File: src/rtl/fetch_unit_pkg.sv
// Shared fetch-stage definitions: word width, NOP encoding and fetch FSM states.
package fetch_unit_pkg;

    localparam int unsigned WORD_WIDTH = 32;
    localparam logic [WORD_WIDTH-1:0] ZERO_WORD = '0;
    localparam logic [WORD_WIDTH-1:0] NOP_INST  = ZERO_WORD;

    localparam int unsigned IF_ST_W = 2;

    typedef enum logic [IF_ST_W-1:0] {
        IF_ST_IDLE,
        IF_ST_REQ,
        IF_ST_HOLD,
        IF_ST_DRAIN
    } if_state_t;

endpackage

File: src/rtl/fetch_unit_skid.sv
// One-entry skid register (word + pc) catching a fetch that completes while the decoder stalls.
module if_skid_buf
    import fetch_unit_pkg::*;
#(
    parameter int unsigned W = WORD_WIDTH
) (
    input  logic         clk,
    input  logic         rst,
    input  logic         load,
    input  logic         unload,
    input  logic         clear,
    input  logic [W-1:0] word_in,
    input  logic [W-1:0] pc_in,
    output logic [W-1:0] word_out,
    output logic [W-1:0] pc_out,
    output logic         full
);

    always_ff @(posedge clk or negedge rst) begin
        if (!rst) begin
            word_out <= '0;
            pc_out   <= '0;
            full     <= 1'b0;
        end else if (clear) begin
            full <= 1'b0;
        end else if (load) begin
            word_out <= word_in;
            pc_out   <= pc_in;
            full     <= 1'b1;
        end else if (unload) begin
            full <= 1'b0;
        end
    end

endmodule

File: src/rtl/fetch_unit.sv
// Instruction-fetch stage: owns the PC, drives the imem req/ack handshake and
// presents a registered instruction, its PC and a valid flag to the decoder.
module fetch_unit
    import fetch_unit_pkg::*;
#(
    parameter int unsigned    W        = WORD_WIDTH,
    parameter logic [W-1:0]   RESET_PC = '0
) (
    input  logic         clk,
    input  logic         rst,
    input  logic         stall,
    input  logic         flush,
    input  logic [W-1:0] redirect_pc,
    output logic         imem_req,
    output logic [W-1:0] imem_addr,
    input  logic         imem_ack,
    input  logic [W-1:0] imem_rdata,
    output logic [W-1:0] inst,
    output logic [W-1:0] inst_pc,
    output logic [W-1:0] pc_plus4,
    output logic         inst_valid
);

    localparam logic [W-1:0] NOP_W = W'(NOP_INST);

    if_state_t    state;
    logic [W-1:0] pc;
    logic [W-1:0] pc_next4;
    logic [W-1:0] redir_pc;
    logic         skid_load;
    logic         skid_unload;
    logic         skid_clear;
    logic         skid_full;
    logic [W-1:0] skid_word;
    logic [W-1:0] skid_pc;

    assign redir_pc = redirect_pc & ~W'(3);
    assign pc_next4 = pc + W'(4);

    always_comb begin
        skid_load   = (state == IF_ST_REQ) && imem_ack && stall && !flush;
        skid_unload = (state == IF_ST_HOLD) && skid_full && !stall && !flush;
        skid_clear  = flush;
    end

    if_skid_buf #(.W(W)) u_skid (
        .clk      (clk),
        .rst      (rst),
        .load     (skid_load),
        .unload   (skid_unload),
        .clear    (skid_clear),
        .word_in  (imem_rdata),
        .pc_in    (pc),
        .word_out (skid_word),
        .pc_out   (skid_pc),
        .full     (skid_full)
    );

    always_ff @(posedge clk or negedge rst) begin
        if (!rst) begin
            state      <= IF_ST_IDLE;
            pc         <= RESET_PC;
            imem_req   <= 1'b0;
            imem_addr  <= RESET_PC;
            inst       <= NOP_W;
            inst_pc    <= '0;
            pc_plus4   <= W'(4);
            inst_valid <= 1'b0;
        end else if (flush) begin
            pc         <= redir_pc;
            inst       <= NOP_W;
            inst_valid <= 1'b0;
            imem_req   <= 1'b1;
            // An un-acked request must finish at its old address before the redirect is issued.
            if ((state == IF_ST_REQ || state == IF_ST_DRAIN) && !imem_ack) begin
                state <= IF_ST_DRAIN;
            end else begin
                state     <= IF_ST_REQ;
                imem_addr <= redir_pc;
            end
        end else begin
            case (state)
                IF_ST_IDLE: begin
                    state     <= IF_ST_REQ;
                    imem_req  <= 1'b1;
                    imem_addr <= pc;
                end
                IF_ST_REQ: begin
                    if (imem_ack) begin
                        pc <= pc_next4;
                        if (stall) begin
                            state    <= IF_ST_HOLD;
                            imem_req <= 1'b0;
                        end else begin
                            inst       <= imem_rdata;
                            inst_pc    <= pc;
                            pc_plus4   <= pc_next4;
                            inst_valid <= 1'b1;
                            imem_addr  <= pc_next4;
                        end
                    end else if (!stall) begin
                        inst       <= NOP_W;
                        inst_valid <= 1'b0;
                    end
                end
                IF_ST_HOLD: begin
                    if (skid_unload) begin
                        inst       <= skid_word;
                        inst_pc    <= skid_pc;
                        pc_plus4   <= skid_pc + W'(4);
                        inst_valid <= 1'b1;
                        state      <= IF_ST_REQ;
                        imem_req   <= 1'b1;
                        imem_addr  <= pc;
                    end
                end
                IF_ST_DRAIN: begin
                    inst       <= NOP_W;
                    inst_valid <= 1'b0;
                    if (imem_ack) begin
                        state     <= IF_ST_REQ;
                        imem_addr <= pc;
                    end
                end
            endcase
        end
    end

endmodule
File: config.mk
export PLATFORM = ihp-sg13g2
export DESIGN_NAME = fetch_unit
export DESIGN_NICKNAME = d
export VERILOG_FILES = /design/src/rtl/fetch_unit_pkg.sv /design/src/rtl/fetch_unit_skid.sv /design/src/rtl/fetch_unit.sv
export SDC_FILE = /design/constraint.sdc
export NUM_CORES = 1
export LEC_CHECK = 0
export BUFFER_PORTS_ARGS = -buffer_cell sg13g2_buf_2
export CELL_PAD_IN_SITES_DETAIL_PLACEMENT = 0
export CELL_PAD_IN_SITES_GLOBAL_PLACEMENT = 1
export CORE_MARGIN = 24
export CORE_UTILIZATION = 41
export CTS_CLUSTER_DIAMETER = 40
export DETAILED_ROUTE_END_ITERATION = 16
export PLACE_DENSITY_LB_ADDON = 0.15
export SLEW_MARGIN = 20
export SYNTH_ARGS = -nofsm -noshare
export SYNTH_HDL_FRONTEND = slang
export SYNTH_SLANG_ARGS = --single-unit
export TNS_END_PERCENT = 50
File: constraint.sdc
create_clock -name clk -period 1.35 [get_ports clk]
set_input_delay 0.27 -clock clk [delete_from_list [all_inputs] [get_ports clk]]
set_output_delay 0.27 -clock clk [all_outputs]
set_load 0.03 [all_outputs]
File: ihp-sg13g2_excerpts/config.mk
# Some lines of ihp-sg13g2/config.mk
# The design's config.mk overrides what is set with ?=.
export DONT_USE_CELLS += \
sg13g2_lgcp_1 \
sg13g2_sighold \
sg13g2_slgcp_1 \
sg13g2_dfrbp_2
export IO_PLACER_V ?= Metal2
export IO_PLACER_H ?= Metal3
export CORE_MARGIN ?= 17.5
export PLACE_DENSITY ?= 0.65
export MIN_ROUTING_LAYER    ?= Metal2
export MAX_ROUTING_LAYER    ?= Metal5
File: ihp-sg13g2_excerpts/tech.lef
# Some lines of ihp-sg13g2/lef/sg13g2_tech.lef
LAYER Metal2
  TYPE ROUTING ;
  DIRECTION VERTICAL ;
  PITCH 0.48 ;
  WIDTH 0.20 ;
END Metal2
LAYER Metal3
  TYPE ROUTING ;
  DIRECTION HORIZONTAL ;
  PITCH 0.42 ;
  WIDTH 0.20 ;
END Metal3
LAYER Metal4
  TYPE ROUTING ;
  DIRECTION VERTICAL ;
  PITCH 0.48 ;
  WIDTH 0.20 ;
END Metal4
LAYER Metal5
  TYPE ROUTING ;
  DIRECTION HORIZONTAL ;
  PITCH 0.42 ;
  WIDTH 0.20 ;
END Metal5
# Some lines of ihp-sg13g2/lef/sg13g2_stdcell.lef
SITE CoreSite
  CLASS CORE ;
  SIZE 0.48 BY 3.78 ;
END CoreSite
File: ihp-sg13g2_excerpts/setRC.tcl
# Some lines of ihp-sg13g2/setRC.tcl
# kohm/um and pF/um, for estimates until the routed wires are extracted.
set_layer_rc -layer Metal2 -resistance 2.53519E-03 -capacitance 1.69121E-04
set_layer_rc -layer Metal3 -resistance 1.54329E-03 -capacitance 1.82832E-04
set_layer_rc -layer Metal4 -resistance 6.31424E-04 -capacitance 1.66454E-04
set_layer_rc -layer Metal5 -resistance 6.84051E-04 -capacitance 8.57431E-05
set_wire_rc -signal -resistance 2.07259E-03 -capacitance 1.73072E-04
set_wire_rc -clock -resistance 2.48603E-03 -capacitance 1.44812E-04
File: ihp-sg13g2_excerpts/cells.lib
/* An excerpt, not the whole library; the values are those that the flow read. It holds, for a
   selection of cell families, the type with the most total area after synthesis of the first run.
   Some cells of the worst setup path after layout of the first run are included. Some of that
   path's arcs have their delay table, with only the index points near the path's slews and loads.
   Further tables are examples, with their first few index points only. Other cells, attributes and
   tables are omitted. */
/* ihp-sg13g2/lib/sg13g2_stdcell_typ_1p20V_25C.lib */
library (sg13g2_stdcell_typ_1p20V_25C) {
  delay_model : table_lookup;
  capacitive_load_unit (1,pf);
  leakage_power_unit : "1pW";
  time_unit : "1ns";
  voltage_unit : "1V";
  nom_temperature : 25;
  nom_voltage : 1.2;
  operating_conditions (sg13g2_stdcell_typ_1p20V_25C) {
    process : 1;
    temperature : 25;
    voltage : 1.2;
  }
  power_lut_template (POWER_7x7ds1) {
    variable_1 : input_transition_time;
    variable_2 : total_output_net_capacitance;
  }
  lu_table_template (TIMING_DELAY_7x7ds1) {
    variable_1 : input_net_transition;
    variable_2 : total_output_net_capacitance;
  }
  power_lut_template (passive_POWER_7x1ds1) {
    variable_1 : input_transition_time;
  }
  cell (sg13g2_buf_2) {
    area : 9.072;
    pin (X) {
      direction : "output";
      function : "A";
      max_capacitance : 0.6;
      timing () {
        related_pin : "A";
        timing_sense : positive_unate;
        timing_type : combinational;
        cell_fall (TIMING_DELAY_7x7ds1) {
          index_1 ("0.0186, 0.0966, 0.174");
          index_2 ("0.001, 0.0468");
          values ( \
            "0.0610477, 0.122568", \
            "0.0973287, 0.160149", \
            "0.121182, 0.185907" \
          );
        }
      }
    }
    pin (A) {
      direction : "input";
      capacitance : 0.00261926;
    }
  }
  cell (sg13g2_dfrbpq_1) {
    area : 48.9888;
    cell_leakage_power : 510.516;
    pin (Q) {
      direction : "output";
      function : "IQ";
      max_capacitance : 0.3;
      timing () {
        related_pin : "CLK";
        timing_sense : non_unate;
        timing_type : rising_edge;
        cell_rise (TIMING_DELAY_7x7ds1) {
          index_1 ("0.0186, 0.0966, 0.174");
          index_2 ("0.001, 0.0234, 0.039");
          values ( \
            "0.156312, 0.221556, 0.264872", \
            "0.193883, 0.259702, 0.303134", \
            "0.219552, 0.28525, 0.328671" \
          );
        }
      }
    }
    pin (CLK) {
      direction : "input";
      capacitance : 0.00276968;
      internal_power () {
        rise_power (passive_POWER_7x1ds1) {
          index_1 ("0.0186, 0.0966, 0.174");
          values ( \
            "0.0110468, 0.0106605, 0.0106869" \
          );
        }
      }
    }
    pin (D) {
      direction : "input";
      capacitance : 0.00141962;
    }
    pin (RESET_B) {
      direction : "input";
      capacitance : 0.00508666;
    }
    ff (IQ,IQN) {
      clear : "RESET_B'";
      clocked_on : "CLK";
      next_state : "D";
    }
  }
  cell (sg13g2_mux2_1) {
    area : 18.144;
    cell_leakage_power : 246.339;
    pin (X) {
      direction : "output";
      function : "(!S*A0)+(S*A1)";
      max_capacitance : 0.3;
      internal_power () {
        related_pin : "S";
        rise_power (POWER_7x7ds1) {
          index_1 ("0.0186, 0.0966");
          index_2 ("0.001, 0.0234");
          values ( \
            "0.00907677, 0.00945737", \
            "0.00898543, 0.00934673" \
          );
        }
      }
    }
    pin (A0) {
      direction : "input";
      capacitance : 0.00278055;
    }
    pin (A1) {
      direction : "input";
      capacitance : 0.00288461;
    }
    pin (S) {
      direction : "input";
      capacitance : 0.00505031;
    }
  }
  cell (sg13g2_nand4_1) {
    area : 10.8864;
    pin (Y) {
      direction : "output";
      function : "!(A*B*C*D)";
      max_capacitance : 0.3;
      timing () {
        related_pin : "C";
        timing_sense : negative_unate;
        timing_type : combinational;
        cell_fall (TIMING_DELAY_7x7ds1) {
          index_1 ("0.0186, 0.0966");
          index_2 ("0.001, 0.0234");
          values ( \
            "0.0791897, 0.257114", \
            "0.10484, 0.287102" \
          );
        }
      }
    }
    pin (A) {
      direction : "input";
      capacitance : 0.00287103;
    }
    pin (B) {
      direction : "input";
      capacitance : 0.00301034;
    }
    pin (C) {
      direction : "input";
      capacitance : 0.00302907;
    }
    pin (D) {
      direction : "input";
      capacitance : 0.00299934;
    }
  }
  cell (sg13g2_nor3_2) {
    area : 16.3296;
    pin (Y) {
      direction : "output";
      function : "!(A+B+C)";
      max_capacitance : 0.6;
      timing () {
        related_pin : "B";
        timing_sense : negative_unate;
        timing_type : combinational;
        cell_rise (TIMING_DELAY_7x7ds1) {
          index_1 ("0.0186, 0.0966");
          index_2 ("0.001, 0.0468, 0.078");
          values ( \
            "0.0646975, 0.269395, 0.406645", \
            "0.0892436, 0.298488, 0.43628" \
          );
        }
      }
    }
    pin (A) {
      direction : "input";
      capacitance : 0.00575969;
    }
    pin (B) {
      direction : "input";
      capacitance : 0.0057518;
    }
    pin (C) {
      direction : "input";
      capacitance : 0.00557185;
    }
  }
  cell (sg13g2_o21ai_1) {
    area : 9.072;
    cell_leakage_power : 126.64;
    pin (Y) {
      direction : "output";
      function : "!((A1+A2)*B1)";
      max_capacitance : 0.3;
      timing () {
        related_pin : "A2";
        timing_sense : negative_unate;
        timing_type : combinational;
        cell_fall (TIMING_DELAY_7x7ds1) {
          index_1 ("0.0186, 0.0966");
          index_2 ("0.001, 0.0234, 0.039");
          values ( \
            "0.0393224, 0.133673, 0.19786", \
            "0.0625656, 0.168741, 0.233757" \
          );
        }
      }
    }
    pin (A1) {
      direction : "input";
      capacitance : 0.00337155;
    }
    pin (A2) {
      direction : "input";
      capacitance : 0.0033406;
    }
    pin (B1) {
      direction : "input";
      capacitance : 0.00320963;
    }
  }
}
* After elaboration in Yosys (flattened, before gate mapping) *
Index checks and enable logic that the tools add are counted.

cells by class
  $add $sub $neg = 2
  equality and inequality tests = 12
  mux-type cells = 42
  bitwise operators = 1
  reduce and logical (&&, ||, !) cells = 25

operators with widths
  kind                                                              number
  32-bit 2-to-1 mux                                                 18
  32-bit case mux with 2 select lines                               2
  32-bit case mux with 4 select lines                               1
  32-bit case mux with 3 select lines                               1
  32-bit by 3-bit adder with 32-bit output (second input constant)  2
  3-bit inequality test (second input constant)                     5
  2-bit 2-to-1 mux                                                  6
  1-bit 2-to-1 mux                                                  11
  5-bit AND reduction                                               2
  2-bit inequality test (second input constant)                     4
  2-bit case mux with 4 select lines                                1
  4-bit AND reduction                                               2
  4-bit nonzero test                                                2
  1-bit logical AND                                                 7
  1-bit case mux with 3 select lines                                2
  2-bit nonzero test                                                3
  2-bit == test (second input constant)                             2
  2-bit AND reduction                                               2
  1-bit logical NOT                                                 3
  3-bit AND reduction                                               1
  3-bit nonzero test                                                1
  2-bit by 1-bit == test with 1-bit output (second input constant)  1
  2-bit logical NOT                                                 1
  1-bit logical OR                                                  1
  1-bit NOT                                                         1

word-level totals
  register bits = 229
  bits of input ports = 69
  output and inout port bits = 130
  word-level logic and storage cells = 93

* Depth between registers and ports, before layout *
Gate-level depths: netlist of the first run.

  word-level depth = 7
  mapped depth = 10
  gate-level depth less buffers = 5

* Hierarchy *
Synthesis of the first run repeated with hierarchy kept, for this count alone.

unflattened totals
  cells, all modules = 1236
  area, all modules = 21987.2 µm²

by module, submodules not included
  module       instances  cells each  area each (µm²)  seq. area each (µm²)
  fetch_unit   1          1096        17309.6          7789.2
  if_skid_buf  1          140         4677.5           3184.3

* Worst setup path after synthesis of the first run *
No wires, ideal clock.

  path kind = flip-flop to flip-flop
  start point = register pc[12]
  end point = register pc[19]
  setup time = 0.126 ns
  arrival = 1.195 ns
  data required time = 1.224 ns
  setup slack = 0.029 ns
  stages on the path, launching flop included = 10
  path buffers = 4
  period minus slack after synthesis = 1.321 ns
  cell sequence = dfrbpq_1 buf_4 nand4_1 buf_4 or4_1 buf_4 buf_4 nor4_1 xnor2_1 o21ai_1

on the way
  word-level cells in the longest chain between the ends = 4

RTL lines
  what                                      line              source
  start: declaration                        fetch_unit.sv:27  logic [W-1:0] pc;
  start signal: assignment                  fetch_unit.sv:70  pc <= redir_pc;
  start signal: assignment                  fetch_unit.sv:90  pc <= pc_next4;
  32-bit by 3-bit adder with 32-bit output  fetch_unit.sv:38  assign pc_next4 = pc + W'(4);
  32-bit 2-to-1 mux                         fetch_unit.sv:89  if (imem_ack) begin
  32-bit 2-to-1 mux                         fetch_unit.sv:82  case (state)
  32-bit 2-to-1 mux                         fetch_unit.sv:69  end else if (flush) begin

No other way between the ends. The select of a mux whose other input is x is not followed.
A chain may end at the register's enable or synchronous reset.

* Worst setup path in the final report of the first run *
  start point = register pc[11]
  end point = register imem_addr[28]

on the way
  word-level cells in the longest chain between the ends = 5

RTL lines
  what                                      line              source
  32-bit by 3-bit adder with 32-bit output  fetch_unit.sv:38
  32-bit 2-to-1 mux                         fetch_unit.sv:91  if (stall) begin
  32-bit 2-to-1 mux                         fetch_unit.sv:89
  32-bit case mux with 4 select lines       fetch_unit.sv:82
  32-bit 2-to-1 mux                         fetch_unit.sv:69
  end signal: assignment                    fetch_unit.sv:79  imem_addr <= redir_pc;
  end signal: assignment                    fetch_unit.sv:86  imem_addr <= pc;
  end signal: assignment                    fetch_unit.sv:99  imem_addr <= pc_next4;
  end: declaration                          fetch_unit.sv:15  output logic [W-1:0] imem_addr,

No other way between the ends. The select of a mux whose other input is x is not followed.

* Cells and area after synthesis of the first run, for the excerpt's cell types *
cells by type
  cell type         number  area of all instances (µm²)
  dfrbpq_1          220     10777.5
  mux2_1            83      1506.0
  o21ai_1           160     1451.5
  buf_2             30      272.2
  nand4_1           25      272.2
  other types (27)  761     7016.8
  total             1279    21296.1

* Worst setup path after layout of the first run, arc by arc *
Loads are pin plus wire capacitance. Wire resistance can move a delay away from a plain table lookup.

launch
  path kind = flip-flop to flip-flop
  launch clock arrival = 0.3353 ns

arcs
  cell type  timing arc  transitions  input wire delay (ns)  input slew (ns)  load (pF)  arc delay (ns)  arrival at the output (ns)
  dfrbpq_1   CLK->Q      rise->rise   0.0000                 0.0234           0.0078     0.1784          0.5137
  nand4_1    C->Y        rise->fall   0.0001                 0.0417           0.0057     0.1244          0.6381
  buf_4      A->X        fall->fall   0.0001                 0.1005           0.0436     0.1309          0.7690
  or4_1      B->X        fall->fall   0.0005                 0.0484           0.0128     0.2374          1.0069
  buf_8      A->X        fall->fall   0.0001                 0.0729           0.0655     0.1114          1.1184
  buf_2      A->X        fall->fall   0.0015                 0.0401           0.0137     0.0882          1.2080
  nor3_2     B->Y        fall->rise   0.0002                 0.0336           0.0061     0.0923          1.3005
  o21ai_1    A2->Y       rise->fall   0.0001                 0.0778           0.0135     0.1146          1.4152
  buf_2      A->X        fall->fall   0.0001                 0.0976           0.0105     0.1106          1.5259
  o21ai_1    B1->Y       fall->rise   0.0002                 0.0309           0.0040     0.0408          1.5668

end of the path
  arrival = 1.5668 ns
  data required time = 1.5505 ns
  setup slack = -0.0163 ns

==> results.md, run 1 <==
* Via count at 10363
* CTS tree: done
* Port Buf Inserts at 192
* Max-cap viol count at 0
* PnR Total Power at 24910 uW
* Well Taps at 0
* Clock buffer depth at 3
* First drt pass iteration count at 4
* CP endpoint kind: flop
* Worst setup path class: flop to flop
* Clk pwr share at 0.393
* GRT Overall Usage at 0.08891
* Reg2Reg Depth at 9
* Pins over their slew limit at 0
* Clk_skew at 0.01209 ns
* Post-Syn Area at 0.02130 mm2
* Max_slew headroom at 0.8984
* Final Hold Fails at 0
* Fraction of layout cells with a size suffix above 1 at 0.2758
* Fraction of the mapped netlist area in simple logic gates at 0.1808
* DP Wirelength at 42280 um
* Max incr delay on CP at 0.24 ns
* IO Count at 199
* RSZ-0062 raised after global routing: yes
* Switch Pwr at 5625 uW
* CP Max Fanout at 8
* Sw frac at 0.2258
* Xor/xnor share of the synthesized area at 0.04362
* Seq cells post-synth at 220
* Die H at 275.9 um
* Top_reg_cell synth: dfrbpq_1
* Root Buffer Master: buf_8
* Crit start category: flop
* Crit path launch: pc[11]
* Vias in the first global route at 11076
* Post-synthesis mux area share at 0.07071
* Htree depth at 3
* Critical path arrival at 1.57 ns
* Synthesized instance count at 1279
* Final ANT Viol Nets at 0
* Seq/Total Area, Yosys at 0.5061
* Sequential power share at 0.448
* Endpoints failing setup at 1
* Worst Hold Class: input port to flop
* Diodes inserted at 0
* Crit path max-delay cell type: or4_1
* Capture point of the worst path: imem_addr[28]
* Placeable Area at 0.05074 mm2
* First-pass GRT wire length at 78240 um
* Largest family of logic cells by synthesized area: simple AND/OR/NAND/NOR gates
* CTS clk-pin slew, worst paths at 0.02 ns
* Clock Latency Late Sink at 0.34 ns
* Max-fanout violation count at 0
* Power per cell area at 861.3 mW/mm2
* Combinational power share at 0.159
* Origin of the critical flop-to-flop path: pc[11]
* Reg2reg end: imem_addr[28]
* Syn avg cell area at 16.65 um2
* Total CTS buffers at 58
* Final Cycle Share at 1.012
* Yosys warns at 1
* Crit path time final at 1.366 ns
* Area of the die at 0.07613 mm2
* Die X at 275.9 um
* Initial antenna violation count at 0
* Peak supply drop at 17.27 mV
* Initial Util at 0.4197
* Synth-to-Final Area Change at 35.78%
* Setup slack, reg-to-reg at -0.02 ns
* Failing checks: setup timing
* CP required at 1.55 ns
* NumNets Final at 1782
* DRC at 0
* Routed wire length at 52760 um
* Unique masters post-synth at 32
* Routed len/inst at 30.06 um
* Worst slew pin tran at 0.2548 ns
* DRT iter0 DRCs at 439
* Compound-Gate Fraction of Synth Area at 0.1297
* Final global-route overflow total at 0
* CP cell instances: nand4_1 > buf_4 > or4_1 > buf_8 > buf_2 > nor3_2 > o21ai_1 > buf_2 > o21ai_1
* Fmax at 731.9 MHz
* Fillers at 2751
* Int Power at 19280 uW
* Final Wtd Congestion at 0.5285
* Status: finished with violations
* Largest net degree at the start of global routing at 9
* Pre-CTS setup slack at -0.1402 ns
* Static leakage at 1.592 uW
* Number of placement rows at 59
* Via density at 5.905
* WHS at 0.1049 ns
* Clock sinks at 220
* Worst Slack Setup Final at -0.01632 ns
==> through the flow <==
stage | instances | TNS [ns] | util | area, um2
final | 1755 | -0.01632 | 0.5699 | 28920
after global routing | 1755 | -1.874 | 0.5699 | 28920
after CTS | 1748 | -0.1329 | 0.5623 | 28530
after detailed placement | 1641 | -2.113 | 0.4949 | 25110
after global placement | 1639 | -0.4493 | 0.4946 | 25100
after floorplan | 1282 | 0 | - | 21320
==> logic make-up after synthesis <==
logic type      count (synthesis)
xor+xnor                       64
other cells                     1
flops                         220
mux                            83
simple gates                  449
buf+inv                       178
compound gates                284
==> registers in the layout, indices dropped and copies added (netlist names), 2 cells and up <==
register	cells
u_skid.pc_out	30
pc_plus4	30
inst	32
pc	30
imem_addr	31
state	2
inst_pc	30
u_skid.word_out	32
==> power groups by stage <==
stage | registers [uW] | logic, uW | clock network, uW
finish | 11200 | 3960 | 9790
global route | 11300 | 4370 | 10200
CTS | 11200 | 4010 | 9850
detailed placement | 11200 | 3970 | 0
global placement | 11200 | 3940 | 0
floorplan | 11800 | 1750 | 0
==> cells in the mapped netlist (4+ instances only) <==
library cell	number	area (um2)
nand2_1	165	1198
nor2_1	92	667.7
nand3_1	28	254.0
buf_8	4	94.35
nor2b_1	5	45.36
xor2_1	21	304.8
a22oi_1	34	368.9
buf_4	15	217.7
a21oi_1	66	598.8
nand2b_1	17	154.2
a221oi_1	21	304.8
dfrbpq_1	220	10780
buf_1	98	711.2
nor4_1	33	359.3
mux2_1	83	1506
o21ai_1	160	1452
nor3_1	28	254.0
nand4_1	25	272.2
and2_1	20	181.4
xnor2_1	43	624.2
or4_1	10	145.2
inv_1	31	168.7
or2_1	11	99.79
or3_1	4	50.80
buf_2	30	272.2
==> cell type report <==
type | instances | area [um2] | area share
Multi-Input combinational cell | 880 | 9435 | 0.3263
Inverter | 31 | 168.7 | 0.005835
Tie cell | 4 | 29.03 | 0.001004
Sequential cell | 220 | 10780 | 0.3728
Clock buffer | 72 | 2961 | 0.1024
Timing Repair Buffer | 518 | 5325 | 0.1842
Clock inverter | 30 | 217.7 | 0.007529
==> critical path: cells and delay by family, from the launching register on <==
kind | cells | cell delay (ns)
flops | 1 | 0.18
buf+inv | 4 | 0.44
simple gates | 3 | 0.45
compound gates | 2 | 0.15
==> per-layer routing <==
| metal | wire length [um] | global-route usage |
|---|---|---|
| Metal5 | 0 | 0 |
| Metal4 | 879 | 0.0003928 |
| Metal3 | 27040 | 0.1665 |
| Metal2 | 24840 | 0.1902 |
==> repair_timing <==
| action | CTS | global route |
|---|---|---|
| setup buffers | 5 | 10 |
| gates resized for setup | 24 | 58 |
| setup endpoints to repair | 34 | 145 |
| hold buffers | 0 | 0 |
| pin swaps | 14 | 52 |
==> worst min path at each step <==
stage	startpoint	endpoint	slack, ns	cells after the start
2_1_floorplan	u_skid.word_out[27]	u_skid.word_out[27]	0.30	1
3_3_place_gp	inst[2]	inst[2]	0.27	2
3_5_place_dp	inst_pc[23]	inst_pc[23]	0.28	2
4_1_cts	redirect_pc[23]	pc[23]	0.07	3
5_1_grt	redirect_pc[23]	pc[23]	0.08	3
6_report	redirect_pc[23]	pc[23]	0.10	3
==> cells in the final DEF (no fill, tap or decap), types with 57 or more instances in the layout <==
cell type,count
buf_16,60
mux2_1,80
buf_1,181
buf_8,65
nor2_1,89
nand2_1,163
dfrbpq_1,218
a21oi_1,57
o21ai_1,160
buf_2,258
No activity file was read; power rests on OpenSTA's default activity.
==> run 2, diff against run 1 <==
==> constraint.sdc (replaced) <==
create_clock -name clk -period 1.35 [get_ports clk]
set_input_delay 0.0675 -clock clk [delete_from_list [all_inputs] [get_ports clk]]
set_output_delay 0.0675 -clock clk [all_outputs]
set_load 0.03 [all_outputs]
==> results.md, run 2 (synthesized netlist as in run 1, its figures left out) <==
* Status: finished with violations
* Failing checks: setup timing
* Most frequent cells in the layout: 259 x buf_2, 213 x dfrbpq_1, 191 x buf_1, 164 x nand2_1, 160 x o21ai_1
* Port Buf Inserts at 192 (unchanged)
* GRT Overall Usage at 0.09018 (+0.001269)
* Clk_skew at 0.01491 ns (+0.002825 ns)
* IO Count at 199 (unchanged)
* RSZ-0062 raised after global routing: yes
* Synth-to-Final Area Change at 37.13%
* Most common cell after layout, fill and taps aside: buf_2
* Endpoints failing setup at 1 (unchanged)
* CP required at 1.55 ns (about the same)
* Clock buffer depth at 3 (unchanged)
* First-pass GRT wire length at 79800 um (+2.0%)
* Via density at 5.930 (+0.43%)
* NumNets Final at 1829 (+2.6%)
* Worst slew pin tran at 0.2670 ns (+0.01216 ns)
* Max_slew headroom at 0.8935 (-0.004852)
* Vias in the first global route at 11369 (+2.6%)
* Worst Hold Class: input port to flop
* CTS clk-pin slew, worst paths at 0.02 ns (about the same)
* Initial Util at 0.4197 (unchanged)
* WHS at 0.02839 ns (-0.07648 ns)
* Routed wire length at 53800 um (+2.0%)
* Number of placement rows at 59 (unchanged)
* Total CTS buffers at 59 (+1.7%)
* Root Buffer Master: buf_8
* Fmax at 734.1 MHz (+0.30%)
* Worst Slack Setup Final at -0.01217 ns (+0.004149 ns)
* DRT iter0 DRCs at 473 (+7.7%)
* Via count at 10680 (+3.1%)
* Die H at 275.9 um (unchanged)
* Pre-CTS setup slack at -0.05546 ns (+0.08471 ns)
* Crit path time final at 1.362 ns (-0.004149 ns)
* Well Taps at 0 (unchanged)
* CTS tree: done
* Fillers at 2756 (+0.18%)
* Final Hold Fails at 0 (unchanged)
* DP Wirelength at 42780 um (+1.2%)
* Max-fanout violation count at 0 (unchanged)
* Final global-route overflow total at 0 (unchanged)
* Max-cap viol count at 0 (unchanged)
* Critical path arrival at 1.56 ns (about the same)
* Largest regs: inst (32), u_skid.word_out (32), imem_addr (31)
* Final ANT Viol Nets at 0 (unchanged)
* Worst setup path class: flop to flop
* Hold path start: imem_ack
* First drt pass iteration count at 4 (unchanged)
* Largest net degree at the start of global routing at 9 (unchanged)
* Final Wtd Congestion at 0.5250 (-0.66%)
* Placeable Area at 0.05074 mm2 (unchanged)
* Htree depth at 3 (unchanged)
* Clock Latency Late Sink at 0.33 ns (about the same)
* Routed len/inst at 29.87 um (-0.64%)
* Initial antenna violation count at 0 (unchanged)
* Area of the die at 0.07613 mm2 (unchanged)
* Power per cell area at 854.3 mW/mm2 (-0.81%)
* Clock sinks at 220 (unchanged)
* Static leakage at 1.569 uW (-1.4%)
* Pins over their slew limit at 0 (unchanged)
* Diodes inserted at 0 (unchanged)
* Sequential standard cell area at 0.01079 mm2 (about the same)
* Final Cycle Share at 1.009 (-0.003073)
* Origin of the critical flop-to-flop path: pc[9]
* Peak supply drop at 11.47 mV (-34%)
* Fraction of layout cells with a size suffix above 1 at 0.2476 (-0.02814)
* Crit start category: flop
* Area occupied by multi-input gates at 0.009350 mm2 (-0.90%)
* CP Max Fanout at 4 (-4)
* Crit path launch: pc[9]
* Die X at 275.9 um (unchanged)
* DRC at 0 (unchanged)
* CP endpoint kind: flop
-- run 2: power by group --
| group | switching (uW) | internal [uW] |
|---|---|---|
| clock network | 2680 | 7080 |
| registers | 539 | 10600 |
| logic | 2390 | 1620 |
| total | 5610 | 19300 |
-- run 2: cell type report --
type / instances / area share
Clock buffer: 74 / 0.1023
Timing Repair Buffer: 564 / 0.1951
Clock inverter: 28 / 0.006275
Multi-Input combinational cell: 880 / 0.3201
Tie cell: 4 / 0.0009940
Inverter: 31 / 0.005778
Sequential cell: 220 / 0.3695
-- run 2: what timing repair did --
| item | 4_1_cts | 5_1_grt |
|---|---|---|
| endpoints found under the setup margin | 23 | 161 |
| resized for setup | 2 | 72 |
| setup buffers | 2 | 21 |
| pin swaps | 2 | 34 |
| hold endpoints to repair | 109 | 0 |
| hold buffers | 64 | 0 |
-- run 2: routing by layer --
| layer | part of all wire | up-vias | routed length [um] | track usage |
|---|---|---|---|---|
| Metal1 | - | 5592 | - | - |
| Metal2 | 0.47 | 4934 | 25390 | 0.1929 |
| Metal3 | 0.51 | 154 | 27590 | 0.1688 |
| Metal4 | 0.015 | 0 | 820 | 0.0005050 |
| Metal5 | 0 | - | 0 | 0 |
-- run 2: final timing paths --
check                           endpoint  slack (ns)  cells after the start
max in group asynchronous         pc[26]        0.78                      4
hold reg to reg                  inst[8]        0.28                      2
min in group asynchronous  imem_addr[29]        0.07                      2
hold / removal                  state[1]        0.03                      3
setup / recovery            pc_plus4[14]       -0.01                      8
setup reg to reg            pc_plus4[14]       -0.01                      8
-- run 2: critical path, stage by stage (launching register included) --
cell and delay (ns):
dfrbpq_2 0.19, nand4_1 0.11, buf_2 0.11, or4_1 0.23
buf_4 0.10, buf_1 0.09, xnor2_1 0.14, a221oi_1 0.18
o21ai_1 0.08
-- run 2: stage by stage --
step	utilization	setup TNS (ns)	cells	total power (uW)	cell area, um2
final	0.5756	-0.01217	1801	24950	29200
after global routing	0.5756	-1.321	1801	25800	29200
after CTS	0.5642	0	1780	24990	28630
after detailed placement	0.4806	-0.4088	1612	15090	24390
after global placement	0.4805	-0.2625	1611	15050	24380
after floorplan	-	0	1282	13520	21320
==> run 3, diff against run 2 <==
--- a/config.mk
+++ b/config.mk
@@ -9,9 +9,10 @@
 export CELL_PAD_IN_SITES_DETAIL_PLACEMENT = 0
 export CELL_PAD_IN_SITES_GLOBAL_PLACEMENT = 1
 export CORE_MARGIN = 24
-export CORE_UTILIZATION = 41
+export CORE_UTILIZATION = 46
 export CTS_CLUSTER_DIAMETER = 40
 export DETAILED_ROUTE_END_ITERATION = 16
+export MAX_ROUTING_LAYER = Metal4
 export PLACE_DENSITY_LB_ADDON = 0.15
 export SLEW_MARGIN = 20
 export SYNTH_ARGS = -nofsm -noshare
==> constraint.sdc (replaced) <==
create_clock -name clk -period 1.39 [get_ports clk]
set_input_delay 0.0695 -clock clk [delete_from_list [all_inputs] [get_ports clk]]
set_output_delay 0.0695 -clock clk [all_outputs]
set_load 0.03 [all_outputs]
==> results.md, run 3 (synthesized netlist as in run 1, its figures left out) <==
* Initial antenna violation count at 0 (unchanged)
* Fillers at 2293 (-17%)
* Well Taps at 0 (unchanged)
* Area of the die at 0.06926 mm2 (-9.0%)
* Crit path time final at 1.418 ns (+0.05551 ns)
* Static leakage at 1.274 uW (-19%)
* First-pass GRT wire length at 80360 um (+0.70%)
* Final core occ at 0.6325 (+0.05694)
* Final Cycle Share at 1.020 (+0.01090)
* Sequential standard cell area at 0.01078 mm2 (about the same)
* Fraction of layout cells with a size suffix above 1 at 0.2269 (-0.02072)
* Most common cell after layout, fill and taps aside: buf_2
* Initial Util at 0.4679 (+0.04815)
* Dpl cells at 1627 (+0.93%)
* Critical path arrival at 1.60 ns (+0.04 ns)
* Max-cap viol count at 0 (unchanged)
* Max_slew headroom at 0.8926 (about the same)
* Vias in the first global route at 11456 (+0.77%)
* Clock Latency Late Sink at 0.32 ns (about the same)
* Final cell count without fillers at 1798 (-0.17%)
* PnR Total Power at 23490 uW (-5.9%)
* Diodes inserted at 0 (unchanged)
* Max-fanout violation count at 0 (unchanged)
* GRT Overall Usage at 0.1387 (+0.04847)
* Status: finished with violations
* Fmax at 705.4 MHz (-3.9%)
* Final Hold Fails at 0 (unchanged)
* CP endpoint kind: flop
* Most frequent cells in the layout: 252 x buf_2, 217 x dfrbpq_1, 213 x buf_1, 164 x nand2_1, 160 x o21ai_1
* Clk_skew at 0.01396 ns (-0.0009511 ns)
* Port Buf Inserts at 192 (unchanged)
* NumNets Final at 1833 (+0.22%)
* Clock buffer depth at 3 (unchanged)
* Final ANT Viol Nets at 0 (unchanged)
* Routed wire length at 53430 um (-0.69%)
* DP Wirelength at 41810 um (-2.3%)
* IO Count at 199 (unchanged)
* First drt pass iteration count at 5 (+1)
* Worst slew pin tran at 0.2692 ns (+0.002213 ns)
* Worst Slack Setup Final at -0.02767 ns (-0.01551 ns)
* CTS clk-pin slew, worst paths at 0.02 ns (about the same)
* Largest regs: inst (32), u_skid.word_out (32), imem_addr (31)
* Synth-to-Final Area Change at 35.18%
* Htree depth at 3 (unchanged)
* DRT iter0 DRCs at 589 (+25%)
* Via count at 10725 (+0.42%)
* Largest net degree at the start of global routing at 9 (unchanged)
* Die X at 263.2 um (-4.6%)
* Area occupied by multi-input gates at 0.009232 mm2 (-1.3%)
* CP required at 1.57 ns (+0.02 ns)
* CTS tree: done
* Final Wtd Congestion at 0.6553 (+25%)
* Peak supply drop at 9.810 mV (-15%)
* Final global-route overflow total at 0 (unchanged)
* Number of placement rows at 56 (-5.1%)
* Clock sinks at 220 (unchanged)
* Worst Hold Class: input port to async pin
* WHS at 0.04841 ns (+0.02002 ns)
* RSZ-0062 raised after global routing: yes
* Endpoints failing setup at 4 (+3)
* Worst setup path class: flop to flop
* Failing checks: setup timing
* DRC at 0 (unchanged)
* Pins over their slew limit at 0 (unchanged)
* Via density at 5.965 (+0.59%)
* Die H at 263.2 um (-4.6%)
* Root Buffer Master: buf_8
* Placeable Area at 0.04552 mm2 (-10%)
* Power per cell area at 815.8 mW/mm2 (-4.5%)
* Total CTS buffers at 56 (-5.1%)
* CP Max Fanout at 6 (+2)
* Crit start category: flop
* Routed len/inst at 29.71 um (-0.53%)
run 3: metrics by stage:
step	setup TNS [ns]	worst slack [ns]	cell area, um2
detailed placement	-0.4133	-0.05912	24470
global route	-1.713	-0.1077	28790
CTS	0	0.002091	28400
global placement	0	0.0002903	24460
finish	-0.05577	-0.02767	28790
floorplan	0	0.06918	21320
run 3: worst paths after layout:
check | to | slack, ns | cells past startpoint | from
min reg2reg | inst[10] | 0.28 | 2 | inst[10]
max | pc_plus4[27] | -0.03 | 8 | pc[9]
min in group clk | state[1] | 0.17 | 4 | imem_ack
max in group asynchronous | inst[26] | 0.81 | 3 | rst
min | imem_addr[4] | 0.05 | 1 | rst
max reg2reg | pc_plus4[27] | -0.03 | 8 | pc[9]
run 3: final cells by class:
class                      count  area share
clock buffer                  66     0.09340
inverter                      31    0.005861
tie                            4    0.001008
timing repair buffer         571      0.1978
sequential                   220      0.3745
multi-input combinational    880      0.3206
clock inverter                26    0.006743
run 3: timing repair:
item                                   CTS  global route
endpoints found under the hold margin  102             0
hold buffers                            64             0
resized for setup                        2            44
setup endpoints to repair               17           130
gates cloned                             0             0
pin swaps                                0            27
setup buffers                            0            15
run 3: routing by layer:
layer,wire (um),vias to the layer above,global-route usage
Metal5,0,-,-
Metal4,1135,0,0
Metal3,27380,203,0.1866
Metal2,24910,4920,0.2164
Metal1,-,5602,-
run 3: power breakdown:
| group | total [uW] | switching [uW] | internal [uW] |
|---|---|---|---|
| clock network | 8790 | 2560 | 6230 |
| registers | 10900 | 526 | 10300 |
| logic | 3840 | 2290 | 1550 |
run 3: worst max-delay path: stages (launching register included):
cell	delay [ns]
dfrbpq_2	0.18
nand4_1	0.15
buf_2	0.14
buf_4	0.09
or4_1	0.21
buf_8	0.10
nor4_2	0.14
o21ai_1	0.19
nand3_1	0.07
